This design was run with modified .lib files in place of the original ASAP7 PDK's. Gate delays, capacitances and power were changed (see the excerpt below), so these are not the results of the original ASAP7. The PDK's .lef, .gds and wire RC files are unchanged.

`config.mk`:
```
export PLATFORM = asap7
export DESIGN_NAME = uart_transmitter
export DESIGN_NICKNAME = d
export VERILOG_FILES = /design/src/rtl/uart_transmitter.sv
export SDC_FILE = /design/constraint.sdc
export NUM_CORES = 1
export LEC_CHECK = 0
export BC_NLDM_LIB_FILES = /design/modified/asap7sc7p5t_AO_RVT_FF_nldm_211120.lib /design/modified/asap7sc7p5t_INVBUF_RVT_FF_nldm_220122.lib /design/modified/asap7sc7p5t_OA_RVT_FF_nldm_211120.lib /design/modified/asap7sc7p5t_SIMPLE_RVT_FF_nldm_211120.lib /design/modified/asap7sc7p5t_SEQ_RVT_FF_nldm_220123.lib
export BUFFER_PORTS_ARGS = -buffer_cell BUFx3_ASAP7_75t_R
export CORE_AREA = 1 1 8.4 8.6
export CORNER = BC
export CTS_CLUSTER_DIAMETER = 30
export CTS_CLUSTER_SIZE = 24
export DETAILED_ROUTE_END_ITERATION = 6
export DIE_AREA = 0 0 9.4 9.6
export GPL_ROUTABILITY_DRIVEN = 0
export PLACE_DENSITY = 0.79
export SYNTH_ARGS = -nofsm -noshare
export SYNTH_HDL_FRONTEND = slang
export SYNTH_SLANG_ARGS = --single-unit
export TNS_END_PERCENT = 20
```
`constraint.sdc`:
```
# times in ps, capacitances in fF
create_clock -name clk_i -period 925 [get_ports clk_i]
set_clock_uncertainty 15 [all_clocks]
set_input_delay 46.25 -clock clk_i [delete_from_list [all_inputs] [get_ports clk_i]]
set_output_delay 46.25 -clock clk_i [all_outputs]
set_load 0.5 [all_outputs]
```
`src/rtl/uart_transmitter.sv`:
```
// UART serialiser: 8N1 frames, LSB first (8E1 when UART_TX_PARITY_EN is defined), one-byte holding register.
// Start bit begins one clock after the handshake; ready_o stays low while the holding register is full.
module uart_transmitter #(
    parameter int CLKS_PER_BIT = 10416,
    parameter int STOP_BITS    = 1
) (
    input  logic       clk_i,
    input  logic       rst_i,
    input  logic [7:0] data_i,
    input  logic       valid_i,
    output logic       ready_o,
    output logic       TXD_o,
    output logic       busy_o,
    output logic       done_o
);

    localparam int            CW           = (CLKS_PER_BIT > 2) ? $clog2(CLKS_PER_BIT) : 1;
    localparam logic [CW-1:0] LP_BIT_LAST  = CW'(CLKS_PER_BIT - 1);
    localparam logic          LP_STOP_LAST = (STOP_BITS == 2);

    localparam logic [2:0] S_IDLE   = 3'd0;
    localparam logic [2:0] S_START  = 3'd1;
    localparam logic [2:0] S_DATA   = 3'd2;
`ifdef UART_TX_PARITY_EN
    localparam logic [2:0] S_PARITY = 3'd3;
`endif
    localparam logic [2:0] S_STOP   = 3'd4;

    logic [2:0]    r_state;
    logic [CW-1:0] r_bit_cnt;
    logic [2:0]    r_bit_idx;
    logic          r_stop_cnt;
    logic [7:0]    r_shift;
    logic [7:0]    r_hold;
    logic          r_hold_full;
    logic          r_txd;
    logic          r_busy;
    logic          r_done;
`ifdef UART_TX_PARITY_EN
    logic          r_parity;
`endif

    logic w_bit_end;
    logic w_frame_end;
    logic w_load;
    logic w_hs;

    assign w_bit_end   = (r_bit_cnt == LP_BIT_LAST);
    assign w_frame_end = (r_state == S_STOP) && w_bit_end && (r_stop_cnt == LP_STOP_LAST);
    // The held byte moves into the shifter from IDLE, or straight off the last stop bit so frames abut.
    assign w_load      = r_hold_full && ((r_state == S_IDLE) || w_frame_end);
    // A full holding register never accepts, so a write and a transfer cannot share an edge.
    assign w_hs        = valid_i && !r_hold_full;

    assign ready_o = !r_hold_full;
    assign TXD_o   = r_txd;
    assign busy_o  = r_busy;
    assign done_o  = r_done;

    always_ff @(posedge clk_i or posedge rst_i) begin
        if (rst_i) begin
            r_hold      <= 8'h00;
            r_hold_full <= 1'b0;
        end else if (w_hs) begin
            r_hold      <= data_i;
            r_hold_full <= 1'b1;
        end else if (w_load) begin
            r_hold_full <= 1'b0;
        end
    end

    always_ff @(posedge clk_i or posedge rst_i) begin
        if (rst_i) begin
            r_bit_cnt <= '0;
        end else if (w_load || r_state == S_IDLE || w_bit_end) begin
            r_bit_cnt <= '0;
        end else begin
            r_bit_cnt <= r_bit_cnt + CW'(1);
        end
    end

    always_ff @(posedge clk_i or posedge rst_i) begin
        if (rst_i) begin
            r_state    <= S_IDLE;
            r_bit_idx  <= 3'd0;
            r_stop_cnt <= 1'b0;
            r_shift    <= 8'h00;
            r_txd      <= 1'b1;
            r_busy     <= 1'b0;
            r_done     <= 1'b0;
`ifdef UART_TX_PARITY_EN
            r_parity   <= 1'b0;
`endif
        end else begin
            r_done <= w_frame_end;
            if (w_load) begin
                r_state    <= S_START;
                r_shift    <= r_hold;
                r_bit_idx  <= 3'd0;
                r_stop_cnt <= 1'b0;
                r_txd      <= 1'b0;
                r_busy     <= 1'b1;
`ifdef UART_TX_PARITY_EN
                r_parity   <= ^r_hold;
`endif
            end else begin
                case (r_state)
                    S_IDLE: begin
                        r_txd  <= 1'b1;
                        r_busy <= 1'b0;
                    end
                    S_START: begin
                        if (w_bit_end) begin
                            r_state   <= S_DATA;
                            r_bit_idx <= 3'd0;
                            r_txd     <= r_shift[0];
                        end
                    end
                    S_DATA: begin
                        if (w_bit_end) begin
                            if (r_bit_idx == 3'd7) begin
`ifdef UART_TX_PARITY_EN
                                r_state    <= S_PARITY;
                                r_txd      <= r_parity;
`else
                                r_state    <= S_STOP;
                                r_stop_cnt <= 1'b0;
                                r_txd      <= 1'b1;
`endif
                            end else begin
                                r_shift   <= {1'b0, r_shift[7:1]};
                                r_txd     <= r_shift[1];
                                r_bit_idx <= r_bit_idx + 3'd1;
                            end
                        end
                    end
`ifdef UART_TX_PARITY_EN
                    S_PARITY: begin
                        if (w_bit_end) begin
                            r_state    <= S_STOP;
                            r_stop_cnt <= 1'b0;
                            r_txd      <= 1'b1;
                        end
                    end
`endif
                    S_STOP: begin
                        if (w_frame_end) begin
                            r_state <= S_IDLE;
                            r_busy  <= 1'b0;
                            r_txd   <= 1'b1;
                        end else if (w_bit_end) begin
                            r_stop_cnt <= 1'b1;
                        end
                    end
                    default: begin
                        r_state <= S_IDLE;
                        r_busy  <= 1'b0;
                        r_txd   <= 1'b1;
                    end
                endcase
            end
        end
    end

endmodule

```
`asap7_excerpts/config.mk`:
```
# From asap7/config.mk (excerpt)
# A value set with ?= is a default, which the design's own settings replace.
export DONT_USE_CELLS          = *x1p*_ASAP7* *xp*_ASAP7*
export DONT_USE_CELLS          += SDF* ICG*
export PLACE_DENSITY ?= 0.60
export MIN_ROUTING_LAYER       ?= M2
export MIN_CLK_ROUTING_LAYER   ?= M4
export MAX_ROUTING_LAYER       ?= M7
```
`asap7_excerpts/tech.lef`:
```
# From asap7/lef/asap7_tech_1x_201209.lef (excerpt)
LAYER M2
  TYPE ROUTING ;
  DIRECTION HORIZONTAL ;
  WIDTH 0.018 ;
  PITCH 0.045 0.036 ;
END M2
LAYER M3
  TYPE ROUTING ;
  DIRECTION VERTICAL ;
  PITCH 0.036 ;
  WIDTH 0.018 ;
END M3
LAYER M4
  TYPE ROUTING ;
  DIRECTION HORIZONTAL ;
  PITCH 0.048 ;
  WIDTH 0.024 ;
END M4
LAYER M5
  TYPE ROUTING ;
  DIRECTION VERTICAL ;
  PITCH 0.048 ;
  WIDTH 0.024 ;
END M5
LAYER M6
  TYPE ROUTING ;
  DIRECTION HORIZONTAL ;
  PITCH 0.064 ;
  WIDTH 0.032 ;
END M6
LAYER M7
  TYPE ROUTING ;
  DIRECTION VERTICAL ;
  PITCH 0.064 ;
  WIDTH 0.032 ;
  TYPE ROUTING ;
  DIRECTION VERTICAL ;
END M7
# From asap7/lef/asap7sc7p5t_28_R_1x_220121a.lef (excerpt)
SITE asap7sc7p5t
  CLASS CORE ;
  SIZE 0.054 BY 0.270 ;
END asap7sc7p5t
```
`asap7_excerpts/setRC.tcl`:
```
# From asap7/setRC.tcl (excerpt)
# Resistance in kohm and capacitance in fF, per um of wire. Final timing uses extracted values instead.
set_layer_rc -layer M2 -resistance 4.62311E-02 -capacitance 1.84542E-01
set_layer_rc -layer M3 -resistance 3.63251E-02 -capacitance 1.53955E-01
set_layer_rc -layer M4 -resistance 2.03083E-02 -capacitance 1.89434E-01
set_layer_rc -layer M5 -resistance 1.93005E-02 -capacitance 1.71593E-01
set_layer_rc -layer M6 -resistance 1.18619E-02 -capacitance 1.76146E-01
set_layer_rc -layer M7 -resistance 1.25311E-02 -capacitance 1.47030E-01
set_wire_rc -signal -resistance 3.23151E-02 -capacitance 1.73323E-01
set_wire_rc -clock -resistance 5.13971E-02 -capacitance 1.44549E-01
```
`asap7_excerpts/modified/cells.lib`:
```
/* Modified .lib (not the original ASAP7 values) */
/* Excerpt of the modified library that the flow read. It holds, for a selection of cell families,
   the type with the most instances after synthesis of run 1. It also covers part of the worst setup
   path after layout of run 1. Some of that path's arcs have their delay table, with only the index
   points near the path's slews and loads. Where several tables fit an arc's edges, the slowest sets
   its delay; tables that set no delay on this path are left out. Further tables are examples, with
   their first few index points only. All files have the units and conditions of the first.
   Everything else is left out. */
/* /design/modified/asap7sc7p5t_AO_RVT_FF_nldm_211120.lib (modified) */
library (asap7sc7p5t_AO_RVT_FF_nldm_211120) {
  delay_model : table_lookup;
  capacitive_load_unit (1,ff);
  leakage_power_unit : "1pW";
  time_unit : "1ps";
  voltage_unit : "1V";
  nom_voltage : 0.77;
  lu_table_template (delay_template_7x7_x1) {
    variable_1 : input_net_transition;
    variable_2 : total_output_net_capacitance;
  }
  cell (AO221x1_ASAP7_75t_R) {
    area : 0.1458;
    leakage_power () {
      value : 79.1868;
    }
    pin (Y) {
      direction : output;
      function : "(A1 * A2) + (B1 * B2) + (C)";
      timing () {
        related_pin : "C";
        timing_sense : positive_unate;
        timing_type : combinational;
        when : "(A1 * !A2 * !B1 * !B2)";
        cell_rise (delay_template_7x7_x1) {
          index_1 ("20, 40, 80");
          index_2 ("0.72, 1.44, 2.88");
          values ( \
            "21.6521, 24.3531, 29.2355", \
            "26.4571, 29.2375, 34.1859", \
            "32.7812, 35.7064, 40.7274" \
          );
        }
      }
    }
    pin (A1) {
      direction : input;
      capacitance : 0.482446;
    }
    pin (A2) {
      direction : input;
      capacitance : 0.450995;
    }
    pin (B1) {
      direction : input;
      capacitance : 0.5248;
    }
    pin (B2) {
      direction : input;
      capacitance : 0.494579;
    }
    pin (C) {
      direction : input;
      capacitance : 0.491659;
    }
  }
}
/* /design/modified/asap7sc7p5t_INVBUF_RVT_FF_nldm_220122.lib (modified) */
library (asap7sc7p5t_INVBUF_RVT_FF_nldm_211120) {
  lu_table_template (delay_template_7x7_x1) {
    variable_1 : input_net_transition;
    variable_2 : total_output_net_capacitance;
  }
  power_lut_template (power_template_7x7_x1) {
    variable_1 : input_transition_time;
    variable_2 : total_output_net_capacitance;
  }
  cell (BUFx2_ASAP7_75t_R) {
    area : 0.0729;
    leakage_power () {
      value : 82.6297;
    }
    pin (Y) {
      direction : output;
      function : "A";
      timing () {
        related_pin : "A";
        timing_sense : positive_unate;
        timing_type : combinational;
        cell_rise (delay_template_7x7_x1) {
          index_1 ("5, 10, 20");
          index_2 ("1.44, 2.88, 5.76");
          values ( \
            "16.9396, 19.9925, 25.4059", \
            "18.975, 22.0201, 27.4369", \
            "22.5822, 25.6083, 31.0113" \
          );
        }
      }
    }
    pin (A) {
      direction : input;
      capacitance : 0.478945;
    }
  }
  cell (INVx1_ASAP7_75t_R) {
    area : 0.04374;
    leakage_power () {
      value : 52.5121;
    }
    pin (Y) {
      direction : output;
      function : "!A";
      timing () {
        related_pin : "A";
        timing_sense : negative_unate;
        timing_type : combinational;
        cell_rise (delay_template_7x7_x1) {
          index_1 ("5, 10");
          index_2 ("0.72, 1.44, 2.88");
          values ( \
            "6.02323, 8.31348, 12.7982", \
            "7.73729, 10.2637, 14.7282" \
          );
        }
      }
      internal_power () {
        related_pin : "A";
        rise_power (power_template_7x7_x1) {
          index_1 ("5, 10");
          index_2 ("0.72, 1.44, 2.88");
          values ( \
            "0.148308, 0.152744, 0.156383", \
            "0.142795, 0.145465, 0.148167" \
          );
        }
      }
    }
    pin (A) {
      direction : input;
      capacitance : 0.567484;
    }
  }
}
/* /design/modified/asap7sc7p5t_OA_RVT_FF_nldm_211120.lib (modified) */
library (asap7sc7p5t_OA_RVT_FF_nldm_211120) {
  lu_table_template (delay_template_7x7_x1) {
    variable_1 : input_net_transition;
    variable_2 : total_output_net_capacitance;
  }
  cell (OA21x2_ASAP7_75t_R) {
    area : 0.10206;
    leakage_power () {
      value : 245.074;
    }
    pin (Y) {
      direction : output;
      function : "(A1 * B) + (A2 * B)";
      timing () {
        related_pin : "A1";
        timing_sense : positive_unate;
        timing_type : combinational;
        cell_rise (delay_template_7x7_x1) {
          index_1 ("5, 10, 20");
          index_2 ("1.44, 2.88, 5.76");
          values ( \
            "27.4574, 31.8999, 39.5097", \
            "30.023, 34.4666, 42.0704", \
            "34.942, 39.3398, 46.9281" \
          );
        }
      }
    }
    pin (A1) {
      direction : input;
      capacitance : 0.537971;
    }
    pin (A2) {
      direction : input;
      capacitance : 0.564186;
    }
    pin (B) {
      direction : input;
      capacitance : 0.553599;
    }
  }
}
/* /design/modified/asap7sc7p5t_SIMPLE_RVT_FF_nldm_211120.lib (modified) */
library (asap7sc7p5t_SIMPLE_RVT_FF_nldm_250407) {
  lu_table_template (delay_template_7x7) {
    variable_1 : input_net_transition;
    variable_2 : total_output_net_capacitance;
  }
  power_lut_template (power_template_7x7) {
    variable_1 : input_transition_time;
    variable_2 : total_output_net_capacitance;
  }
  cell (AND3x1_ASAP7_75t_R) {
    area : 0.08748;
    cell_leakage_power : 81.8925;
    leakage_power () {
      value : 81.8925;
    }
    pin (Y) {
      direction : output;
      function : "(A * B * C)";
      timing () {
        related_pin : "A";
        timing_sense : positive_unate;
        timing_type : combinational;
        cell_rise (delay_template_7x7) {
          index_1 ("5, 10, 20");
          index_2 ("0.72, 1.44, 2.88");
          values ( \
            "21.4861, 24.9781, 30.941", \
            "23.199, 26.6716, 32.6252", \
            "26.5944, 30.0853, 36.0577" \
          );
        }
      }
    }
    pin (A) {
      direction : input;
      capacitance : 0.457325;
    }
    pin (B) {
      direction : input;
      capacitance : 0.428713;
    }
    pin (C) {
      direction : input;
      capacitance : 0.451792;
    }
  }
  cell (NAND2x1_ASAP7_75t_R) {
    area : 0.08748;
    cell_leakage_power : 89.0878;
    leakage_power () {
      value : 89.0878;
    }
    pin (Y) {
      direction : output;
      function : "(!A) + (!B)";
      timing () {
        related_pin : "A";
        timing_sense : negative_unate;
        timing_type : combinational;
        cell_rise (delay_template_7x7) {
          index_1 ("5, 10, 20");
          index_2 ("0.72, 1.44");
          values ( \
            "7.36719, 9.26934", \
            "8.92428, 10.8378", \
            "11.6796, 13.9564" \
          );
        }
      }
      internal_power () {
        related_pin : "B";
        rise_power (power_template_7x7) {
          index_1 ("5, 10");
          index_2 ("0.72, 1.44, 2.88");
          values ( \
            "0.132086, 0.144413, 0.155691", \
            "0.12047, 0.131165, 0.143604" \
          );
        }
      }
    }
    pin (A) {
      direction : input;
      capacitance : 0.776866;
    }
    pin (B) {
      direction : input;
      capacitance : 0.777996;
    }
  }
  cell (NOR2x1_ASAP7_75t_R) {
    area : 0.08748;
    cell_leakage_power : 67.8919;
    leakage_power () {
      value : 67.8919;
    }
    pin (Y) {
      direction : output;
      function : "(!A * !B)";
      timing () {
        related_pin : "B";
        timing_sense : negative_unate;
        timing_type : combinational;
        cell_rise (delay_template_7x7) {
          index_1 ("80, 160, 320");
          index_2 ("0.72, 1.44");
          values ( \
            "26.2654, 34.7927", \
            "33.808, 44.8805", \
            "43.7704, 58.1933" \
          );
        }
      }
    }
    pin (A) {
      direction : input;
      capacitance : 1.08944;
    }
    pin (B) {
      direction : input;
      capacitance : 1.10419;
    }
  }
  cell (OR3x1_ASAP7_75t_R) {
    area : 0.08748;
    cell_leakage_power : 108.482;
    leakage_power () {
      value : 108.482;
    }
    pin (Y) {
      direction : output;
      function : "(A) + (B) + (C)";
      timing () {
        related_pin : "B";
        timing_sense : positive_unate;
        timing_type : combinational;
        cell_fall (delay_template_7x7) {
          index_1 ("80, 160");
          index_2 ("5.76, 11.52, 23.04");
          values ( \
            "69.5091, 90.4066, 130.737", \
            "83.7186, 104.673, 145.066" \
          );
        }
      }
    }
    pin (A) {
      direction : input;
      capacitance : 0.647158;
    }
    pin (B) {
      direction : input;
      capacitance : 0.607055;
    }
    pin (C) {
      direction : input;
      capacitance : 0.639805;
    }
  }
  cell (OR4x1_ASAP7_75t_R) {
    area : 0.10206;
    pin (Y) {
      direction : output;
      function : "(A) + (B) + (C) + (D)";
      timing () {
        related_pin : "D";
        timing_sense : positive_unate;
        timing_type : combinational;
        cell_fall (delay_template_7x7) {
          index_1 ("40, 80");
          index_2 ("0.72, 1.44, 2.88");
          values ( \
            "45.2328, 49.6499, 56.8043", \
            "50.3421, 54.8764, 62.2095" \
          );
        }
      }
    }
    pin (A) {
      direction : input;
      capacitance : 0.650361;
    }
    pin (B) {
      direction : input;
      capacitance : 0.607509;
    }
    pin (C) {
      direction : input;
      capacitance : 0.606211;
    }
    pin (D) {
      direction : input;
      capacitance : 0.624139;
    }
  }
  cell (OR5x1_ASAP7_75t_R) {
    area : 0.11664;
    pin (Y) {
      direction : output;
      function : "(A) + (B) + (C) + (D) + (E)";
      timing () {
        related_pin : "E";
        timing_sense : positive_unate;
        timing_type : combinational;
        cell_fall (delay_template_7x7) {
          index_1 ("20, 40");
          index_2 ("2.88, 5.76, 11.52");
          values ( \
            "63.185, 75.9077, 98.0073", \
            "66.7816, 79.5517, 101.663" \
          );
        }
      }
    }
    pin (A) {
      direction : input;
      capacitance : 0.561667;
    }
    pin (B) {
      direction : input;
      capacitance : 0.517253;
    }
    pin (C) {
      direction : input;
      capacitance : 0.515269;
    }
    pin (D) {
      direction : input;
      capacitance : 0.515671;
    }
    pin (E) {
      direction : input;
      capacitance : 0.556033;
    }
  }
  cell (TIEHIx1_ASAP7_75t_R) {
    area : 0.04374;
    cell_leakage_power : 1.53943;
    leakage_power () {
      value : 1.53943;
    }
    pin (H) {
      direction : output;
      function : "1";
    }
  }
  cell (XOR2x2_ASAP7_75t_R) {
    area : 0.16038;
    cell_leakage_power : 313.863;
    leakage_power () {
      value : 313.863;
    }
    pin (Y) {
      direction : output;
      function : "(A * !B) + (!A * B)";
      timing () {
        related_pin : "A";
        timing_sense : non_unate;
        timing_type : combinational;
        cell_rise (delay_template_7x7) {
          index_1 ("5, 10, 20");
          index_2 ("1.44, 2.88, 5.76");
          values ( \
            "29.808, 33.1441, 38.823", \
            "31.7015, 35.0429, 40.7206", \
            "34.9945, 38.3386, 44.02" \
          );
        }
      }
    }
    pin (A) {
      direction : input;
      capacitance : 0.975909;
    }
    pin (B) {
      direction : input;
      capacitance : 1.06011;
    }
  }
}
/* /design/modified/asap7sc7p5t_SEQ_RVT_FF_nldm_220123.lib (modified) */
library (asap7sc7p5t_SEQ_RVT_FF_nldm_220123) {
  lu_table_template (delay_template_7x7) {
    variable_1 : input_net_transition;
    variable_2 : total_output_net_capacitance;
  }
  power_lut_template (passive_power_template_7x1) {
    variable_1 : input_transition_time;
  }
  cell (DFFASRHQNx1_ASAP7_75t_R) {
    area : 0.37908;
    leakage_power () {
      value : 226.898;
    }
    pin (QN) {
      direction : output;
      function : "IQN";
      timing () {
        related_pin : "CLK";
        timing_sense : non_unate;
        timing_type : rising_edge;
        cell_fall (delay_template_7x7) {
          index_1 ("20, 40");
          index_2 ("1.44, 2.88, 5.76, 11.52");
          values ( \
            "54.1764, 61.8299, 73.4833, 92.2776", \
            "59.194, 66.8364, 78.4992, 97.3051" \
          );
        }
      }
    }
    pin (CLK) {
      direction : input;
      capacitance : 0.488057;
      internal_power () {
        when : "(!D * !RESETN * !SETN * !QN)";
        rise_power (passive_power_template_7x1) {
          index_1 ("5, 10, 20");
          values ( \
            "0.244185, 0.240652, 0.23723" \
          );
        }
      }
    }
    pin (D) {
      direction : input;
      capacitance : 0.604726;
    }
    pin (RESETN) {
      direction : input;
      capacitance : 0.778822;
    }
    pin (SETN) {
      direction : input;
      capacitance : 1.12953;
    }
    ff (IQN,IQNN) {
      clear : "!SETN";
      clocked_on : "CLK";
      next_state : "!D";
      preset : "!RESETN";
    }
  }
}
```
# results with the modified .lib
After elaboration in Yosys (flattened, before gate mapping):

Cells that the tools add are included.

* logic and storage cells: 82
* output and inout bits: 4
* input bits: 11
* bits in registers: 41

* reduce and logical (&&, ||, !) cells: 21
* muxes and demuxes: 33
* equality and inequality tests: 15
* bitwise gates (word level): 1
* add/subtract/negate cells: 2

Operators by type and width (number)
* $mux W8: 4
* $mux W3: 9
* $ne A3 B3 Y1 const B: 7
* $add A14 B1 Y14 const B: 1
* $eq A14 B14 Y1 const B: 1
* $mux W1: 14
* $mux W14: 1
* $pmux W3 S4: 1
* $reduce_and A5 Y1: 2
* $eq A3 B3 Y1 const B: 2
* $pmux W3 S2: 1
* $reduce_and A3 Y1: 2
* $reduce_bool A2 Y1: 3
* $reduce_bool A3 Y1: 2
* $logic_and A1 B1 Y1: 4
* $ne A2 B2 Y1 const B: 2
* $pmux W1 S2: 2
* $reduce_and A4 Y1: 1
* $add A3 B1 Y3 const B: 1
* $eq A3 B1 Y1 const B: 1
* $eq A3 B2 Y1 const B: 1
* $logic_not A3 Y1: 1
* $logic_or A1 B1 Y1: 3
* $pmux W1 S3: 1
* other kinds (5): 5

Depth between registers and ports, before layout:

Gate-level depths: netlist of run 1.

* depth in word-level cells: 8
* gate-level depth with buffers: 8

Worst setup path after synthesis of run 1:

OpenSTA, ideal clock, no wires.

* path kind: register -> register
* start point: register r_bit_cnt[0]
* end point: register r_stop_cnt
* path slack: 586.0 ps
* stages on the path, launching flop included: 8
* data required time: 888.3 ps
* period minus slack after synthesis: 339.0 ps
* arrival time: 302.2 ps
* cells stage by stage: DFFASRHQNx1 > BUFx3 > OR4x1 > OR5x1 > BUFx6f > OR3x1 > OA211x2 > OAI22x1

* longest elaborated chain between the ends: 7
* elaborated cells between the ends (all ways): 12
* classes of those cells: eq/ne (5); mux (1); reduce/logical (6)

RTL lines
* from (decl): RTL line 30 `logic [CW-1:0] r_bit_cnt;`
* from (signal assigned): RTL line 78 `r_bit_cnt <= r_bit_cnt + CW'(1);`
* $eq A14 B14 Y1 (*): RTL line 48 `assign w_bit_end = (r_bit_cnt == LP_BIT_LAST);`
* $logic_and A1 B1 Y1 (2 in a row): RTL line 49 `assign w_frame_end = (r_state == S_STOP) && w_bit_end && (r_stop_cnt == LP_STOP_LAST);`
* $logic_or A1 B1 Y1: RTL line 51 `assign w_load = r_hold_full && ((r_state == S_IDLE) || w_frame_end);`
* $logic_and A1 B1 Y1: RTL line 51
* $ne A3 B3 Y1 (no source line) / $reduce_bool A3 Y1 (equally long branches)
* $reduce_and A5 Y1 (no source line)
* to (signal assigned): RTL line 86 `r_stop_cnt <= 1'b0;`
* to (signal assigned): RTL line 100 `r_stop_cnt <= 1'b0;`
* to (signal assigned): RTL line 127 `r_stop_cnt <= 1'b0;`
* to (decl): RTL line 32 `logic r_stop_cnt;`

Every way passes the cells marked *; elsewhere a longest branch is shown, timed or not.
A chain may end at the register's enable or synchronous reset.

Worst setup path after layout of run 1:

* start point: register r_bit_cnt[0]
* end point: register r_shift[0]

* longest elaborated chain between the ends: 7
* elaborated cells between the ends (all ways): 10
* classes of those cells: eq/ne (2); mux (1); reduce/logical (7)

RTL lines
* $eq A14 B14 Y1 (*): RTL line 48
* $logic_and A1 B1 Y1 (2 in a row): RTL line 49
* $logic_or A1 B1 Y1: RTL line 51
* $logic_and A1 B1 Y1: RTL line 51
* $ne A2 B2 Y1 (no source line) / $reduce_bool A2 Y1 (equally long branches)
* $reduce_and A3 Y1 (no source line)
* to (signal assigned): RTL line 98 `r_shift <= r_hold;`
* to (signal assigned): RTL line 131 `r_shift <= {1'b0, r_shift[7:1]};`
* to (decl): RTL line 33 `logic [7:0] r_shift;`

Marked as above.

Cells and area after synthesis of run 1, for the excerpt's cell types:

Instances and area
* DFFASRHQNx1: number 41, total area 15.542 um2
* INVx1: number 33, total area 1.443 um2
* NAND2x1: number 20, total area 1.750 um2
* AND3x1: number 14, total area 1.225 um2
* OA21x2: number 12, total area 1.225 um2
* OR3x1: number 12, total area 1.050 um2
* NOR2x1: number 10, total area 0.875 um2
* AO221x1: number 7, total area 1.021 um2
* OR5x1: number 5, total area 0.583 um2
* OR4x1: number 4, total area 0.408 um2
* BUFx2: number 4, total area 0.292 um2
* XOR2x2: number 3, total area 0.481 um2
* TIEHIx1: number 1, total area 0.044 um2
* types not in the excerpt (19): number 46, total area 5.628 um2
* total: number 212, total area 31.566 um2

Cell delays on the worst setup path of the routed design of run 1:

Loads are pin plus wire capacitance. Wire resistance can move a delay away from a plain table lookup.

* path kind: register -> register
* launch clock arrival: 50.0 ps

Arcs
* DFFASRHQNx1: timing arc CLK to QN, edge in and out rise to fall, wire delay to the input 0.0 ps, input slew 32.6 ps, load capacitance 4.92 fF, cell delay 73.1 ps, arrival at the output 123.1 ps
* OR4x1: timing arc D to Y, edge in and out fall to fall, wire delay to the input 0.3 ps, input slew 46.7 ps, load capacitance 2.17 fF, cell delay 54.1 ps, arrival at the output 177.5 ps
* OR5x1: timing arc E to Y, edge in and out fall to fall, wire delay to the input 0.2 ps, input slew 27.4 ps, load capacitance 11.09 fF, cell delay 96.5 ps, arrival at the output 274.2 ps
* OR3x1: timing arc B to Y, edge in and out fall to fall, wire delay to the input 2.0 ps, input slew 98.7 ps, load capacitance 9.77 fF, cell delay 86.4 ps, arrival at the output 362.5 ps
* NOR2x1: timing arc B to Y, edge in and out fall to rise, wire delay to the input 1.7 ps, input slew 84.8 ps, load capacitance 0.64 fF, cell delay 25.7 ps, arrival at the output 390.0 ps
* AO221x1: timing arc C to Y, edge in and out rise to rise, wire delay to the input 0.1 ps, input slew 34.9 ps, load capacitance 0.70 fF, cell delay 25.1 ps, arrival at the output 415.2 ps

* arrival time: 415.2 ps
* data required time: 946.0 ps
* path slack: 530.8 ps

# results with the modified .lib
==> results of run 1 <==
-- per-stage QoR --
step	power, uW	worst slack [ps]
after floorplan	139	586
after global placement	149	545
after detailed placement	150	538
after CTS	181	532
after global routing	189	518
final	181	531
-- state kept, by name, indices dropped and copies added, names as in the netlist, 3 cells and up --
register   cells
r_bit_idx      3
r_state        3
r_shift        8
r_bit_cnt     14
r_hold         8
-- how the worst min path moves through the flow --
stage               startpoint     endpoint  slack [ps]  cells past startpoint
floorplan           r_stop_cnt   r_stop_cnt          37                      1
global placement    r_stop_cnt   r_stop_cnt          39                      1
detailed placement  r_stop_cnt   r_stop_cnt          39                      1
CTS                  data_i[0]    r_hold[0]        0.04                      2
global route           valid_i  r_hold_full         0.5                      2
finish                 valid_i  r_hold_full           4                      2
-- cell families (layout without fill, tap and decap cells) --
kind of cell    count (synthesis)  in the layout  synth area share [%]
compound gates                 41             41                  17.0
buf+inv                        41             64                  6.79
xor+xnor                        3              3                  1.52
flops                          41             41                  49.2
other cells                     1             41                 0.139
simple gates                   85             85                  25.3
-- layer usage --
layer | track usage [%] | wire length, um
M3 | 14.2 | 245
M7 | 0 | 0
M4 | 1.87 | 43
M5 | 2.39 | 14
M2 | 17.2 | 192
M6 | 0 | 0
-- cells in the mapped netlist, drive strengths merged --
cell and count:
OR4 4, AOI22 1, NAND2 20, INV 33, AOI211 1, AO221 7, DFFASRHQN 41, AO31 2
OA31 2, NOR2 10, AOI21 1, AND3 14, OAI21 5, OR5 5, XOR2 3, NAND3 1
OAI22 1, AND4 2, AO21 6, OA222 1, BUF 8, NOR3 3, AND2 7, TIEHI 1
OR2 6, AO211 1, OR3 12, OA211 1, AND5 1, OA21 12
-- power breakdown --
group	total (uW)	switching [uW]	internal, uW
clock	30.7	20.6	10.1
sequential	74.3	15.4	58.9
combinational	75.6	40.5	35.1
total	181	76.5	104
-- placed cells by master (no fill, tap or decap), types with 2 or more instances in the layout --
| master | synthesis | final |
|---|---|---|
| DFFASRHQNx1 | 41 | 41 |
| TIEHIx1 | 1 | 41 |
| INVx1 | 33 | 33 |
| NAND2x1 | 20 | 20 |
| BUFx3 | 3 | 15 |
| AND3x1 | 14 | 14 |
| BUFx2 | 4 | 13 |
| OR3x1 | 12 | 12 |
| OA21x2 | 12 | 12 |
| NOR2x1 | 10 | 10 |
| AND2x2 | 7 | 7 |
| AO221x1 | 7 | 7 |
| OR2x2 | 6 | 6 |
| AO21x1 | 6 | 6 |
| OR5x1 | 5 | 5 |
| OAI21x1 | 5 | 5 |
| OR4x1 | 4 | 4 |
| NOR3x1 | 3 | 3 |
| XOR2x2 | 3 | 3 |
| OA31x2 | 2 | 2 |
| AO31x2 | 2 | 2 |
| AND4x1 | 2 | 2 |
-- final cells by class --
type	instances	area, um2	share of cell area [%]
timing repair buffer	23	1.90	5.16
clock inverter	1	0.0875	0.238
tie	41	1.79	4.88
tap	54	1.57	4.28
clock buffer	7	0.583	1.59
multi-input combinational	129	13.8	37.6
inverter	33	1.44	3.93
sequential	41	15.5	42.3
==> impl_metrics.json, run 1 <==
{
  "outcome": "finished, final reports clean",
  "clockRootBuffer": "BUFx2",
  "holdWs_ps": 3.61,
  "critPathTopFamily": "simple AND/OR/NAND/NOR gates",
  "drt_iter0_drc": 52,
  "fin_crit_ps": 394,
  "coreArea_um2": 53.5,
  "ctsResizeCount": 0,
  "synth_seq_cells": 41,
  "vias": 2076,
  "cp.required_ps": 946,
  "avgSynthCellArea_um2": 0.149,
  "drive_gt1_share_pct": 24.0,
  "synth_cell_types": 32,
  "dr.pass1.iters": 4,
  "die_x_um": 9.40,
  "wire_per_inst_um": 1.50,
  "worstReg2RegStart": "r_bit_cnt[0]",
  "slowest_delay_ps": 97,
  "synth_top_area_cell": "DFFASRHQNx1",
  "via_per_inst": 6.31,
  "yosysWarnings": 1,
  "slowest_stage": "OR5x1",
  "slew_headroom_pct": 64.1,
  "rows": 27,
  "final_max_slew_viol_count": 0,
  "diodes": 0,
  "post-route-util_pct": 68.7,
  "pwr_density_cell_nw_per_um2": 4910,
  "clock_sinks": 41,
  "worstReg2RegEnd": "r_shift[0]",
  "crit_start": "r_bit_cnt[0]",
  "fp.dieH_um": 9.60,
  "hold_viol": 0,
  "ctsHtreeMaxLevel": 2,
  "p_leak_uw": 0.0207,
  "dp_hpwl_um": 362,
  "grt_start_max_net_pins": 42,
  "worst-endpoint-arrival_ps": 415,
  "reg2reg_depth": 5,
  "syn-cell-area_um2": 31.6,
  "postRouteAntennaNets": 0,
  "path_class": "reg2reg",
  "startpoint_type": "flip-flop",
  "setup_violations": 0,
  "grt_pass1_wl_um": 843,
  "clkLatencyLatePin_ps": 52,
  "numPlacedInstances": 313,
  "rsz0062_at_grt": "false",
  "ios": 15,
  "die-area_um2": 90.2,
  "fin_setup_tns_ps": 0,
  "hold_path.class": "in2reg",
  "finalNonFillerCells": 329,
  "post-route-cell-area_um2": 36.8,
  "crit_end": "r_shift[0]",
  "worstSetupEndpointType": "flip-flop",
  "post-cts-setup-buffers": 0,
  "cts_buffer_depth": 2,
  "drt-total-wl_um": 495,
  "fill_cells": 279,
  "yosysSeqAreaShare_pct": 49.2,
  "reg2reg_slack_ps": 531,
  "path_cells": "OR4x1, OR5x1, OR3x1, NOR2x1, AO221x1",
  "port_buffers": 14,
  "cts_tree": "done",
  "netlist_instances": 212,
  "track_usage_pct": 7.27,
  "maxCapViolations": 0,
  "syn_to_final_growth_pct": 16.4,
  "critPathMaxFanout": 12,
  "path_depth": 5,
  "overflow": 0,
  "start_util_pct": 59.0,
  "worst_pin_slew_ps": 115,
  "cp_num_buf_inv": 0,
  "fin_nets": 285,
  "synthTopCellsByArea": "DFFASRHQNx1 (49%), NAND2x1 (5.5%), INVx1 (4.6%)",
  "max_freq_mhz": 2540,
  "postCtsHoldBufs": 5,
  "synth_top_area_share_pct": 49.2,
  "cts_buffers": 5,
  "grt_pass1_vias": 1876,
  "ir_drop_v": 0.00120,
  "placed_area_um2": 35.5,
  "drc_errors": 0,
  "cts.clk_slew.worst_paths_ps": 33,
  "finalCritPeriodShare_pct": 42.6
}
Power figures use the tool's default switching activity.
==> inputs of run 2 (changes only) <==
==> constraint.sdc (replaced) <==
# times in ps, capacitances in fF
create_clock -name clk_i -period 390 [get_ports clk_i]
set_clock_uncertainty 15 [all_clocks]
set_input_delay 19.5 -clock clk_i [delete_from_list [all_inputs] [get_ports clk_i]]
set_output_delay 19.5 -clock clk_i [all_outputs]
set_load 0.5 [all_outputs]
# results with the modified .lib
==> impl_metrics.json, run 2 (synthesized netlist as in run 1, its figures left out) <==
{
  "outcome": "finished, final reports clean",
  "start_util_pct": 59.0,
  "cp.required_ps": 409,
  "worstSetupEndpointType": "flip-flop",
  "setup_violations": 0,
  "ctsHtreeMaxLevel": 2,
  "rows": 27,
  "cts_buffers": 5,
  "numPlacedInstances": 316,
  "track_usage_pct": 7.77,
  "finalNonFillerCells": 343,
  "combPwrFrac_pct": 43.9,
  "ir_drop_v": 0.00226,
  "cts.clk_slew.worst_paths_ps": 33,
  "worst-endpoint-arrival_ps": 397,
  "drive_gt1_share_pct": 27.7,
  "p_sw_share_pct": 41.9,
  "overflow": 0,
  "whs_path_depth": 4,
  "fin_nets": 300,
  "clock_sinks": 41,
  "grt_pass1_wl_um": 885,
  "largest_reg_flops": 14,
  "final_max_slew_viol_count": 0,
  "crit_start": "r_bit_cnt[2]",
  "fill_cells": 291,
  "max_freq_mhz": 2650,
  "grt_pass1_vias": 1967,
  "slowest_delay_ps": 90,
  "cts_buffer_depth": 2,
  "fp.dieH_um": 9.60,
  "port_buffers": 14,
  "dr.pass1.iters": 3,
  "path_class": "reg2reg",
  "postRouteAntennaNets": 0,
  "drt_iter0_drc": 49,
  "diodes": 0,
  "clkLatencyLatePin_ps": 51,
  "path_depth": 5,
  "slowest_stage": "OR5x1",
  "worst_pin_slew_ps": 140,
  "die-area_um2": 90.2,
  "finalCritPeriodShare_pct": 96.8,
  "vias": 2119,
  "post-route-cell-area_um2": 37.8,
  "p_leak_uw": 0.0214,
  "die_x_um": 9.40,
  "hold_viol": 0,
  "coreArea_um2": 53.5,
  "via_per_inst": 6.18,
  "clkPwrFrac_pct": 15.9,
  "wire_per_inst_um": 1.51,
  "fin_setup_tns_ps": 0,
  "maxCapViolations": 0,
  "path_cells": "OR4x1, OR5x1, OR3x1, NOR2x1, AO221x1",
  "reg2reg_depth": 5,
  "critPathTopFamily": "simple AND/OR/NAND/NOR gates",
  "cellInternalPower_uw": 249,
  "rsz0062_at_grt": "false",
  "clockRootBuffer": "BUFx2",
  "dp_hpwl_um": 370,
  "seq_power_share_pct": 40.3,
  "slew_headroom_pct": 56.4,
  "final_cell_mix": "DFFASRHQNx1 (41), TIEHIx1 (41), INVx1 (33), BUFx2 (25), NAND2x1 (20)",
  "worstReg2RegStart": "r_bit_cnt[2]",
  "syn_to_final_growth_pct": 19.8,
  "hold_path.class": "in2reg",
  "fin_crit_ps": 377,
  "cp_num_buf_inv": 0,
  "post-cts-setup-buffers": 0,
  "critPathMaxFanout": 10,
  "min-delay-start": "data_i[7]",
  "drt-total-wl_um": 517,
  "p_sw_uw": 180,
  "startpoint_type": "flip-flop",
  "regMostFlops": "r_bit_cnt",
  "reg_top3": "r_bit_cnt x14, r_hold x8, r_shift x8",
  "pwr_density_cell_nw_per_um2": 11300,
  "power_uw": 429,
  "drc_errors": 0,
  "placed_area_um2": 35.8,
  "ios": 15,
  "grt_start_max_net_pins": 23,
  "cts_tree": "done",
  "ctsResizeCount": 0,
  "holdWs_ps": 7.06
}
run 2: cell types whose count changed in the layout (fill, tap and decap cells not counted), sizes merged:
cell	previous run	this run
BUF	30	45
INV	34	33
run 2: path summary, 6_finish.rpt:
kind,end,slack [ps]
worst max-delay path,r_shift[4],13
worst min-delay path,r_hold[7],7
worst max register to register,r_shift[4],13
worst min register to register,r_stop_cnt,39
max in group asynchronous,r_stop_cnt,254
min in group asynchronous,r_hold[4],11
run 2: timing repair:
action                                  4_1_cts  5_1_grt
endpoints found under the hold margin        27        0
endpoints found under the setup margin        0        0
hold buffers                                 20        0
run 2: metrics by stage:
step,worst slack (ps),utilization (%)
after CTS,16.8,70.6
after detailed placement,22.6,66.8
after global routing,2.22,70.6
final,12.6,70.6
after global placement,27.7,66.8
after floorplan,51.0,-
run 2: metal layers:
metal	routed length (um)	share of wire [%]	global-route usage (%)
M7	0	0	0
M6	0	0	0
M5	16	3.1	2.87
M4	40	7.7	1.87
M3	264	51	15.6
M2	195	38	17.7
run 2: area by class of cell:
cell class	instances	area [um2]	share of cell area (%)
Tap cell	54	1.57	4.17
Inverter	33	1.44	3.82
Multi-Input combinational cell	129	13.8	36.6
Clock buffer	7	0.583	1.54
Tie cell	41	1.79	4.74
Timing Repair Buffer	38	3.03	8.02
Sequential cell	41	15.5	41.1
run 2: power groups by stage:
stage / logic (uW) / clock network [uW] / registers, uW
floorplan: 159 / 0 / 171
detailed placement: 184 / 0 / 175
global placement: 182 / 0 / 176
CTS: 187 / 68.7 / 172
global route: 198 / 73.8 / 176
finish: 188 / 68.0 / 173
run 2: worst register-to-register path, stage by stage (launching register included):
cell         delay (ps)
DFFASRHQNx1          67
OR4x1                52
OR5x1                90
OR3x1                86
NOR2x1               27
AO221x1              25
